--- src/rtl/sr_bank_driver_pkg.sv ---
// Shared types and constants for the SR flop bank driver.
//   state_t      : controller states
//   SR_*         : per-bit {s, r} excitation encodings
//   retry_width(): width of the retry counter for a given MAX_RETRY
package sr_bank_driver_pkg;

   typedef enum logic [1:0] {
      IDLE    = 2'd0,
      DRIVE   = 2'd1,
      RELEASE = 2'd2,
      CHECK   = 2'd3
   } state_t;

   localparam logic [1:0] SR_HOLD    = 2'b00;
   localparam logic [1:0] SR_RESET   = 2'b01;
   localparam logic [1:0] SR_SET     = 2'b10;
   // Forbidden combination; only used by checkers.
   localparam logic [1:0] SR_INVALID = 2'b11;

   // clog2(max_retry+1), never below 1 bit.
   function automatic int retry_width(input int max_retry);
      int w;
      w = $clog2(max_retry + 1);
      if (w < 1) w = 1;
      return w;
   endfunction

endpackage

--- src/rtl/sr_bank_driver_excite_bit.sv ---
// Single-bit SR excitation encoder.
// Ports:
//   target : desired q
//   q      : current q of the flop
//   sr     : {s, r}; set when a 0 must become 1, reset when a 1 must become 0,
//            hold otherwise. Never produces {1, 1}.
module sr_excite_bit
   import sr_bank_driver_pkg::*;
(
   input  logic       target,
   input  logic       q,
   output logic [1:0] sr
);

   always_comb begin
      sr = SR_HOLD;
      if (target && !q)
         sr = SR_SET;
      else if (!target && q)
         sr = SR_RESET;
   end

endmodule

--- src/rtl/sr_bank_driver.sv ---
// Driver for a bank of W clocked SR flops: accepts a target word, drives s/r
// from the excitation table for PULSE_CYCLES cycles, releases for one cycle,
// checks q_fb and retries up to MAX_RETRY times on mismatch.
// Ports:
//   clk, rst_n            : clock, asynchronous active-low reset
//   req_valid/req_ready   : request handshake, req_target is the desired word
//   q_fb                  : q outputs read back from the bank
//   s, r                  : set/reset lines to the bank (never both 1 per bit)
//   busy                  : transaction in progress
//   done / err            : one-cycle result pulses (match / retries exhausted)
//   err_cnt               : saturating err pulse count, present only when
//                           SR_BANK_DRIVER_ERRCNT_EN is defined
// All outputs are registered.
//
// state   | meaning
// IDLE    | ready for a request; done/err pulse is visible here
// DRIVE   | s/r held at the latched excitation for PULSE_CYCLES cycles
// RELEASE | s=r=0 for one cycle while the bank settles
// CHECK   | compare q_fb with target; finish, retry or fail
module sr_bank_driver
   import sr_bank_driver_pkg::*;
#(
   parameter int W            = 4,
   parameter int PULSE_CYCLES = 1,
   parameter int MAX_RETRY    = 2
) (
   input  logic         clk,
   input  logic         rst_n,
   input  logic         req_valid,
   output logic         req_ready,
   input  logic [W-1:0] req_target,
   input  logic [W-1:0] q_fb,
   output logic [W-1:0] s,
   output logic [W-1:0] r,
   output logic         busy,
   output logic         done,
   output logic         err
`ifdef SR_BANK_DRIVER_ERRCNT_EN
   ,
   output logic [7:0]   err_cnt
`endif
);

   localparam int RW = retry_width(MAX_RETRY);
   localparam int PW = (PULSE_CYCLES > 1) ? $clog2(PULSE_CYCLES) : 1;
   localparam logic [PW-1:0] PULSE_LOAD = PW'(PULSE_CYCLES - 1);
   localparam logic [RW-1:0] RETRY_MAX  = RW'(MAX_RETRY);

   state_t          state_q, state_nxt;
   logic [W-1:0]    target_q, target_nxt;
   logic [RW-1:0]   retry_q, retry_nxt;
   logic [PW-1:0]   pulse_q, pulse_nxt;
   logic [W-1:0]    s_nxt, r_nxt;
   logic            done_nxt, err_nxt;
   logic [W-1:0]    tgt_sel;
   logic [W-1:0]    exc_s, exc_r;
   logic            match;

   // In IDLE the target register is not yet loaded, so the excitation for
   // the first drive comes straight from the request word.
   assign tgt_sel = (state_q == IDLE) ? req_target : target_q;
   assign match   = (q_fb == target_q);

   for (genvar i = 0; i < W; i++) begin : g_bit
      logic [1:0] sr_b;
      sr_excite_bit u_excite (
         .target (tgt_sel[i]),
         .q      (q_fb[i]),
         .sr     (sr_b)
      );
      assign exc_s[i] = sr_b[1];
      assign exc_r[i] = sr_b[0];
   end

   always_comb begin
      state_nxt  = state_q;
      target_nxt = target_q;
      retry_nxt  = retry_q;
      pulse_nxt  = pulse_q;
      s_nxt      = s;
      r_nxt      = r;
      done_nxt   = 1'b0;
      err_nxt    = 1'b0;
      case (state_q)
         IDLE: begin
            s_nxt = '0;
            r_nxt = '0;
            if (req_valid) begin
               target_nxt = req_target;
               retry_nxt  = '0;
               pulse_nxt  = PULSE_LOAD;
               s_nxt      = exc_s;
               r_nxt      = exc_r;
               state_nxt  = DRIVE;
            end
         end
         DRIVE: begin
            if (pulse_q == '0) begin
               s_nxt     = '0;
               r_nxt     = '0;
               state_nxt = RELEASE;
            end else begin
               pulse_nxt = pulse_q - 1'b1;
            end
         end
         RELEASE: begin
            s_nxt     = '0;
            r_nxt     = '0;
            state_nxt = CHECK;
         end
         CHECK: begin
            s_nxt = '0;
            r_nxt = '0;
            if (match) begin
               done_nxt  = 1'b1;
               state_nxt = IDLE;
            end else if (retry_q < RETRY_MAX) begin
               retry_nxt = retry_q + 1'b1;
               pulse_nxt = PULSE_LOAD;
               s_nxt     = exc_s;
               r_nxt     = exc_r;
               state_nxt = DRIVE;
            end else begin
               err_nxt   = 1'b1;
               state_nxt = IDLE;
            end
         end
         default: begin
            s_nxt     = '0;
            r_nxt     = '0;
            state_nxt = IDLE;
         end
      endcase
   end

   always_ff @(posedge clk or negedge rst_n) begin
      if (!rst_n) begin
         state_q   <= IDLE;
         target_q  <= '0;
         retry_q   <= '0;
         pulse_q   <= '0;
         s         <= '0;
         r         <= '0;
         req_ready <= 1'b1;
         busy      <= 1'b0;
         done      <= 1'b0;
         err       <= 1'b0;
      end else begin
         state_q   <= state_nxt;
         target_q  <= target_nxt;
         retry_q   <= retry_nxt;
         pulse_q   <= pulse_nxt;
         s         <= s_nxt;
         r         <= r_nxt;
         req_ready <= (state_nxt == IDLE);
         busy      <= (state_nxt != IDLE);
         done      <= done_nxt;
         err       <= err_nxt;
      end
   end

`ifdef SR_BANK_DRIVER_ERRCNT_EN
   always_ff @(posedge clk or negedge rst_n) begin
      if (!rst_n)
         err_cnt <= '0;
      else if (err_nxt && (err_cnt != 8'hFF))
         err_cnt <= err_cnt + 8'd1;
   end
`endif

endmodule
--- config.mk ---
export PLATFORM = asap7
export DESIGN_NAME = sr_bank_driver
export DESIGN_NICKNAME = d
export VERILOG_FILES = /design/src/rtl/sr_bank_driver_pkg.sv /design/src/rtl/sr_bank_driver_excite_bit.sv /design/src/rtl/sr_bank_driver.sv
export SDC_FILE = /design/constraint.sdc
export NUM_CORES = 1
export LEC_CHECK = 0
export BUFFER_PORTS_ARGS = -buffer_cell BUFx2_ASAP7_75t_R
export CORE_MARGIN = 1.5
export CORE_UTILIZATION = 58
export CORNER = BC
export DETAILED_ROUTE_END_ITERATION = 8
export HOLD_SLACK_MARGIN = 8.0
export PLACE_DENSITY_LB_ADDON = 0.25
export SLEW_MARGIN = 20
export SYNTH_ARGS = -nofsm -noshare
export SYNTH_HDL_FRONTEND = slang
export SYNTH_SLANG_ARGS = --single-unit
--- constraint.sdc ---
# times in ps, capacitances in fF
create_clock -name clk -period 360 [get_ports clk]
set_clock_uncertainty 10 [all_clocks]
set_input_delay 36 -clock clk [delete_from_list [all_inputs] [get_ports clk]]
set_output_delay 36 -clock clk [all_outputs]
set_load 0.5 [all_outputs]
==> results.sh, run 1 <==
export IMPL_synth_seq_area_share=0.514
export IMPL_maxCapViolCount=0
export IMPL_criticalPathCategory="flop to flop"
export IMPL_fmax_ghz=4.78
export IMPL_pin_count=23
export IMPL_finalCriticalPeriod_ps=209
export IMPL_clockBufferDepth=2
export IMPL_finalWirelength_um=238
export IMPL_syn_inst=97
export IMPL_min_path_type="input port to async pin"
export IMPL_ys_ff_latch=20
export IMPL_core_um2=24.4
export IMPL_dp_hpwl_um=191
export IMPL_avgSynthCellArea_um2=0.152
export IMPL_viasPerCell=5.19
export IMPL_cts_resized=0
export IMPL_crit_fanout=13
export IMPL_seqCellArea_um2=7.58
export IMPL_slew_violations=0
export IMPL_drc=0
export IMPL_fp_row_count=18
export IMPL_detail_route_antenna_nets=0
export IMPL_post_dp_cell_area_um2=17.8
export IMPL_routed_wl_m3_um=121
export IMPL_finalHoldViolCount=0
export IMPL_synth_top_area_cell="DFFASRHQNx1"
export IMPL_crit_path_end_kind="flop"
export IMPL_wl_m4_um=30
export IMPL_h_tree_depth=1
export IMPL_start_kind="flop"
export IMPL_nNetsFinal=159
export IMPL_powerDensity_nw_per_um2=20700
export IMPL_cts_clk_slew_worst_paths_ps=23
export IMPL_drive_above_1_share=0.363
export IMPL_clk_latency_ps=33
export IMPL_wl_m2_um=71
export IMPL_yosys_top_cells_area="DFFASRHQNx1 (51%), INVx1 (6.2%), OAI21x1 (4.7%)"
export IMPL_setup_violations=0
export IMPL_drt_iter0_markers=2
export IMPL_multiInputGateArea_um2=5.77
export IMPL_antenna_cells=0
export IMPL_syn_to_final_growth_pct=26.7
export IMPL_grt_total_usage=0.0482
export IMPL_firstDrtPassIters=2
export IMPL_place_congestion=0.483
export IMPL_synth_area_um2=14.7
export IMPL_p_leak_nw=8.57
export IMPL_period_share=0.581
export IMPL_portBuffers=22
export IMPL_cts_setup_buffers=0
export IMPL_grt_pass1_wl_um=405
export IMPL_overflow=0
export IMPL_crit_required_ps=373
export IMPL_outcome="complete, no violations"
export IMPL_place_inst=170
export IMPL_num_vias=944
export IMPL_regToRegSetupSlack_ps=151
export IMPL_synth_cell_types=26
export IMPL_initial_core_util=0.604
export IMPL_synth_main_ff_cell="DFFASRHQNx1"
export IMPL_cts_tree="built"
export IMPL_die_area_um2=64.7
export IMPL_grt_max_degree=21
export IMPL_die_h_um=8.04
export IMPL_fill_cells=112
export IMPL_ys_warn_count=1
export IMPL_finalInstanceArea_um2=18.7
export IMPL_maxSlewHeadroom=0.768
export IMPL_cts_sinks=20
export IMPL_tightest_slew_ps=74.2
export IMPL_worstPathArrival_ps=222
export IMPL_finalNonFillerCells=182
export IMPL_die_width_um=8.04
export IMPL_root_buffer="BUFx2"
export IMPL_grt_setup_unrepaired="false"
export IMPL_synth_top_area_frac=0.514
export IMPL_ir_drop_mv=8.05
export IMPL_async_reset_ff_frac=1.00
export IMPL_fin_setup_tns_ps=0
export IMPL_cts_made_buffers=3
export IMPL_first_global_vias=933
export IMPL_wl_per_cell_um=1.31
==> where the power goes <==
part / leakage [nW] / internal (mW) / switching (mW) / total [mW]
Combinational: 6.24 / 0.104 / 0.0929 / 0.197
Sequential: 2.19 / 0.118 / 0.0359 / 0.154
Clock: 0.130 / 0.0114 / 0.0235 / 0.0350
Total: 8.57 / 0.234 / 0.152 / 0.386
==> final timing paths <==
check	start	end	cells past startpoint
max reg2reg	state_q[1]	s[1]	4
min	rst_n	target_q[0]	2
max	state_q[1]	s[1]	4
max in group asynchronous	rst_n	req_ready	2
min reg2reg	retry_q[1]	retry_q[1]	1
min in group clk	q_fb[2]	r[2]	3
==> state kept, by name, summed over array words and instances, names as in the netlist <==
register,count
busy,1
done,1
err,1
r,4
req_ready,1
retry_q,2
s,4
state_q,2
target_q,4
==> through the flow <==
| stage | hold WS (ps) | util | power (mW) | setup slack [ps] |
|---|---|---|---|---|
| after floorplan | 0.208 | - | 0.329 | 191 |
| after global placement | 30.4 | 0.729 | 0.347 | 158 |
| after detailed placement | 30.7 | 0.729 | 0.352 | 154 |
| after CTS | 8.53 | 0.762 | 0.387 | 152 |
| after global routing | 8.89 | 0.765 | 0.401 | 145 |
| final | 7.79 | 0.765 | 0.386 | 151 |
==> layer usage <==
metal  up-vias  share of wire  global-route usage
M1         375              -                   -
M2         487           0.30              0.0923
M3          66           0.51               0.102
M4          16           0.13              0.0167
M5           0          0.063              0.0246
M6           0              0                   0
M7           -              0                   0
==> final cells by class <==
cell class	count	share of cell area
multi-input cells	51	0.309
repair buffers	31	0.121
well taps	36	0.0562
inverters	21	0.0492
tie cells	20	0.0468
flip-flops and latches	20	0.406
clock buffers	3	0.0117
==> Yosys cell counts (all sizes together), types with 3 or more instances <==
cell type and count:
DFFASRHQN 20, AND3 9, AO21 3, XOR2 5
INV 21, BUF 4, OR3 4, NAND2 6
OAI21 6, NOR2 4, OA21 5
==> logic make-up (layout without fill, tap and decap cells) <==
kind of cell    after synthesis  count (layout)  synth area share
xor+xnor                      5               5            0.0584
buf+inv                      25              55            0.0910
flops                        20              20             0.514
simple gates                 31              31             0.224
compound gates               15              15             0.110
other cells                   1              20           0.00297
==> timing repair <==
item / in CTS / in global routing
endpoints found under the setup margin: 0 / 0
endpoints found under the hold margin: 31 / 1
hold buffers: 8 / 1
==> layout by cell type, fill, tap and decap left out <==
cell / instances
NOR2x1: 4
OR2x6: 1
AND4x2: 1
XOR2x1: 4
TIEHIx1: 20
NAND2x1: 5
OAI21x1: 6
AO21x1: 3
NAND2x2: 1
AND2x2: 2
AND3x2: 2
NOR3x1: 1
OA21x2: 5
AOI22x1: 1
AND3x1: 7
DFFASRHQNx1: 20
OR3x2: 3
NOR3x2: 1
OR3x1: 1
OR4x2: 2
BUFx2: 34
XOR2x2: 1
INVx1: 21
==> worst max-delay path: stages (launching register included) <==
cell         delay [ps]
DFFASRHQNx1          74
NAND2x2              33
OR2x6                27
AOI22x1              25
AND3x2               26
Note: power is estimated with default switching activity, not from simulation.
==> run 2: changes to the inputs <==
--- a/config.mk
+++ b/config.mk
@@ -7,7 +7,7 @@
 export LEC_CHECK = 0
 export BUFFER_PORTS_ARGS = -buffer_cell BUFx2_ASAP7_75t_R
 export CORE_MARGIN = 1.5
-export CORE_UTILIZATION = 58
+export CORE_UTILIZATION = 54
 export CORNER = BC
 export DETAILED_ROUTE_END_ITERATION = 8
 export HOLD_SLACK_MARGIN = 8.0
==> constraint.sdc (replaced) <==
# times in ps, capacitances in fF
create_clock -name clk -period 210 [get_ports clk]
set_clock_uncertainty 10 [all_clocks]
set_input_delay 21 -clock clk [delete_from_list [all_inputs] [get_ports clk]]
set_output_delay 21 -clock clk [all_outputs]
set_load 0.5 [all_outputs]
==> run 2 against run 1 <==
Global-route usage is essentially flat. Combinational power up 85%. Register-to-register slack worse by 130 ps. Wire length is 3.8% higher. Worst hold slack gained 4.9 ps. First-iteration DRC count rose to 27 times the previous value. Critical endpoint is now r[3]. Highest routed layer unchanged.
==> results.sh, run 2 (same netlist as run 1, synthesis figures left out) <==
export IMPL_outcome="complete, no violations"
export IMPL_design_power_total_uw=684
export IMPL_h_tree_depth=1
export IMPL_utilization=0.789
export IMPL_period_share=0.921
export IMPL_first_global_vias=981
export IMPL_finalHoldViolCount=0
export IMPL_finalInstanceArea_um2=19.9
export IMPL_clk_latency_ps=33
export IMPL_setup_violations=0
export IMPL_fp_row_count=18
export IMPL_drt_iter0_markers=53
export IMPL_cts_sinks=20
export IMPL_viasPerCell=5.13
export IMPL_multiInputGateArea_um2=5.77
export IMPL_portBuffers=22
export IMPL_pre_cts_ws_ps=32.3
export IMPL_crit_required_ps=221
export IMPL_dp_hpwl_um=183
export IMPL_fmax_ghz=5.17
export IMPL_crit_path_end_kind="flop"
export IMPL_cts_resized=0
export IMPL_place_congestion=0.475
export IMPL_grt_max_degree=21
export IMPL_fill_cells=115
export IMPL_die_area_um2=67.6
export IMPL_crit_chain="XOR2x1 > AND4x2 > AOI22x1 > AND3x1 > BUFx2"
export IMPL_grt_pass1_wl_um=422
export IMPL_slew_violations=0
export IMPL_nNetsFinal=175
export IMPL_criticalPathCategory="flop to flop"
export IMPL_min_path_type="input port to flop"
export IMPL_drive_above_1_share=0.426
export IMPL_root_buffer="BUFx2"
export IMPL_cts_tree="built"
export IMPL_finalWirelength_um=247
export IMPL_crit_fanout=9
export IMPL_finalCriticalPeriod_ps=193
export IMPL_initial_core_util=0.585
export IMPL_core_um2=25.2
export IMPL_die_width_um=8.22
export IMPL_maxCapViolCount=0
export IMPL_antenna_cells=0
export IMPL_cts_setup_buffers=0
export IMPL_wl_per_cell_um=1.25
export IMPL_num_vias=1015
export IMPL_p_leak_nw=9.41
export IMPL_worstPathArrival_ps=204
export IMPL_grt_setup_unrepaired="false"
export IMPL_setup_ws_ps=16.7
export IMPL_top_regs="r (4), s (4), target_q (4)"
export IMPL_mostFrequentLayoutCells="BUFx2 (48), INVx1 (21), DFFASRHQNx1 (20), TIEHIx1 (20), AND3x1 (7)"
export IMPL_firstDrtPassIters=3
export IMPL_die_h_um=8.22
export IMPL_syn_to_final_growth_pct=34.8
export IMPL_detail_route_antenna_nets=0
export IMPL_clockBufferDepth=2
export IMPL_cts_made_buffers=3
export IMPL_ir_drop_mv=16.3
export IMPL_drc=0
export IMPL_maxSlewHeadroom=0.786
export IMPL_critPathMaxStageDelay_ps=56
export IMPL_critPathSlowestCell="DFFASRHQNx1"
export IMPL_tightest_slew_ps=68.4
export IMPL_pin_count=23
export IMPL_cts_clk_slew_worst_paths_ps=23
export IMPL_cts_hold_buf=23
export IMPL_fin_setup_tns_ps=0
export IMPL_start_kind="flop"
export IMPL_post_dp_cell_area_um2=18.0
export IMPL_seqCellArea_um2=7.58
export IMPL_powerDensity_nw_per_um2=34400
export IMPL_grt_total_usage=0.0487
export IMPL_final_common_cell="BUFx2"
export IMPL_overflow=0
## run 2: changes by cell type in the layout (fill, tap and decap cells not counted), sizes merged
cell / delta
BUF: +16
## run 2: stage by stage
stage                     hold slack, ps  std cells
final                               12.7        198
after CTS                           12.3        198
after floorplan                    -14.8        116
after detailed placement            20.3        172
after global routing                12.6        198
after global placement              20.3        172
## run 2: path summary, 6_finish.rpt
check | startpoint | to | slack (ps) | depth (start not counted)
setup / recovery | target_q[0] | r[3] | 17 | 5
hold / removal | req_valid | target_q[3] | 13 | 5
min in group asynchronous | rst_n | target_q[1] | 15 | 4
setup reg to reg | target_q[0] | r[3] | 17 | 5
max in group asynchronous | rst_n | req_ready | 139 | 4
hold reg to reg | retry_q[0] | retry_q[0] | 31 | 1
## run 2: final cells by class
class	count	area share
flip-flops and latches	20	0.382
well taps	36	0.0528
clock buffers	3	0.0110
tie cells	20	0.0440
inverters	21	0.0462
repair buffers	47	0.174
multi-input cells	51	0.291
## run 2: power breakdown
group,total (mW),switching (mW),internal (mW)
combinational,0.364,0.168,0.196
sequential,0.260,0.0567,0.203
clock,0.0602,0.0406,0.0196
total,0.684,0.265,0.418
## run 2: metal layers
layer	vias up	global-route usage	wire, µm
M3	54	0.0930	121
M4	15	0.0188	28
M1	405	-	-
M5	0	0.0289	14
M7	-	0	0
M6	0	0	0
M2	541	0.0998	83
## run 2: critical path, delay by kind of cell (launching register included)
family | cells | cell delay [ps]
AO/OA/AOI/OAI | 1 | 30
XOR/XNOR | 1 | 22
buffers and inverters | 1 | 13
flip-flops | 1 | 56
AND/OR/NAND/NOR | 2 | 47
==> run 3: changes to the inputs <==
--- a/config.mk
+++ b/config.mk
@@ -11,6 +11,7 @@
 export CORNER = BC
 export DETAILED_ROUTE_END_ITERATION = 8
 export HOLD_SLACK_MARGIN = 8.0
+export MAX_ROUTING_LAYER = M5
 export PLACE_DENSITY_LB_ADDON = 0.25
 export SLEW_MARGIN = 20
 export SYNTH_ARGS = -nofsm -noshare
==> run 3 against run 2 <==
Critical path depth unchanged. Worst hold slack got worse by 0.66 ps. Via count decreased by 0.49%. Fmax increased by 0.33%.
==> results.sh, run 3 (same netlist as run 1, synthesis figures left out) <==
export IMPL_die_width_um=8.22
export IMPL_switchingPower_uw=265
export IMPL_fin_setup_tns_ps=0
export IMPL_hold_path_depth=5
export IMPL_grt_total_usage=0.0613
export IMPL_top_regs="r (4), s (4), target_q (4)"
export IMPL_critPathMaxStageDelay_ps=57
export IMPL_finalWirelength_um=241
export IMPL_slew_violations=0
export IMPL_first_global_vias=958
export IMPL_critPathSlowestCell="DFFASRHQNx1"
export IMPL_antenna_cells=0
export IMPL_core_um2=25.2
export IMPL_place_congestion=0.501
export IMPL_cp_num_buf_inv=1
export IMPL_regToRegSetupSlack_ps=17
export IMPL_seqCellArea_um2=7.58
export IMPL_cts_tree="built"
export IMPL_viasPerCell=5.08
export IMPL_finalCriticalPeriod_ps=193
export IMPL_powerDensity_nw_per_um2=35100
export IMPL_cts_hold_buf=23
export IMPL_p_seq_frac=0.368
export IMPL_grt_setup_unrepaired="false"
export IMPL_detail_route_antenna_nets=0
export IMPL_crit_fanout=9
export IMPL_cts_clk_slew_worst_paths_ps=24
export IMPL_drive_above_1_share=0.429
export IMPL_clockBufferDepth=2
export IMPL_setup_violations=0
export IMPL_fmax_ghz=5.19
export IMPL_endpoint="r[2]"
export IMPL_overflow=0
export IMPL_cts_setup_buffers=0
export IMPL_crit_required_ps=224
export IMPL_p_leak_nw=9.56
export IMPL_syn_to_final_growth_pct=36.0
export IMPL_outcome="complete, no violations"
export IMPL_p_comb_frac=0.514
export IMPL_drt_iter0_markers=37
export IMPL_clk_latency_ps=34
export IMPL_num_vias=1010
export IMPL_min_path_type="input port to flop"
export IMPL_tightest_slew_ps=68.0
export IMPL_root_buffer="BUFx2"
export IMPL_firstDrtPassIters=2
export IMPL_design_power_total_uw=705
export IMPL_initial_core_util=0.585
export IMPL_nNetsFinal=175
export IMPL_cts_resized=0
export IMPL_wl_per_cell_um=1.21
export IMPL_pin_count=23
export IMPL_worstPathArrival_ps=206
export IMPL_crit_path_end_kind="flop"
export IMPL_cts_sinks=20
export IMPL_path_delay_family="flip-flops"
export IMPL_mostFrequentLayoutCells="BUFx2 (48), INVx1 (21), DFFASRHQNx1 (20), TIEHIx1 (20), AND3x1 (7)"
export IMPL_pwr_share_clk=0.118
export IMPL_rr_worst_depth=5
export IMPL_die_h_um=8.22
export IMPL_multiInputGateArea_um2=5.77
export IMPL_ir_drop_mv=15.9
export IMPL_h_tree_depth=1
export IMPL_die_area_um2=67.6
export IMPL_startpoint="target_q[1]"
export IMPL_p_sw_frac=0.376
export IMPL_portBuffers=22
export IMPL_criticalPathCategory="flop to flop"
export IMPL_grt_max_degree=21
export IMPL_fill_cells=111
export IMPL_finalHoldViolCount=0
export IMPL_fp_row_count=18
export IMPL_final_common_cell="BUFx2"
export IMPL_cts_made_buffers=3
export IMPL_p_int_uw=439
export IMPL_period_share=0.918
export IMPL_maxCapViolCount=0
export IMPL_r2r_end="r[2]"
export IMPL_grt_pass1_wl_um=420
export IMPL_maxSlewHeadroom=0.787
export IMPL_crit_chain="XOR2x1 > AND4x2 > AOI22x1 > AND3x1 > BUFx2"
export IMPL_r2r_start="target_q[1]"
export IMPL_dp_hpwl_um=181
export IMPL_drc=0
export IMPL_utilization=0.796
export IMPL_path_depth=5
export IMPL_start_kind="flop"
-- run 3: worst min path at each step --
stage                  end      start
2_1_floorplan    req_ready      rst_n
3_3_place_gp   target_q[0]      rst_n
3_5_place_dp   target_q[0]      rst_n
4_1_cts        target_q[3]  req_valid
5_1_grt        target_q[3]  req_valid
6_report       target_q[3]  req_valid
-- run 3: metal layers --
layer  track usage  routed length, µm  vias to the layer above
M1               -                  -                      406
M2           0.102                 89                      526
M3          0.0958                117                       62
M4          0.0109                 23                       16
M5          0.0209                 11                        0
M6               -                  0                        0
M7               -                  0                        -
-- run 3: final cells by class --
| type | instances | area share |
|---|---|---|
| inverters | 21 | 0.0458 |
| clock buffers | 4 | 0.0196 |
| well taps | 36 | 0.0524 |
| tie cells | 20 | 0.0436 |
| multi-input cells | 51 | 0.288 |
| flip-flops and latches | 20 | 0.378 |
| repair buffers | 47 | 0.172 |
-- run 3: stage by stage --
| step | instances | hold slack [ps] | instance area, µm² | setup WS [ps] |
|---|---|---|---|---|
| after floorplan | 116 | -14.8 | 15.6 | 41.3 |
| after global placement | 172 | 20.3 | 18.0 | 33.9 |
| after detailed placement | 172 | 20.2 | 18.0 | 32.7 |
| after CTS | 199 | 11.3 | 20.0 | 21.6 |
| after global routing | 199 | 11.2 | 20.0 | 11.1 |
| final | 199 | 12.1 | 20.0 | 17.3 |
-- run 3: power groups by stage --
stage          registers (mW)  logic, mW  clock network (mW)
2_1_floorplan           0.243      0.321                   0
3_3_place_gp            0.262      0.342                   0
3_5_place_dp            0.264      0.346                   0
4_1_cts                 0.259      0.363              0.0846
5_1_grt                 0.264      0.379              0.0884
6_report                0.259      0.362              0.0830
-- run 3: worst reg2reg max path, stage by stage (launching register included) --
cell and delay [ps]:
DFFASRHQNx1 57, XOR2x1 24, AND4x2 23, AOI22x1 31, AND3x1 25, BUFx2 14
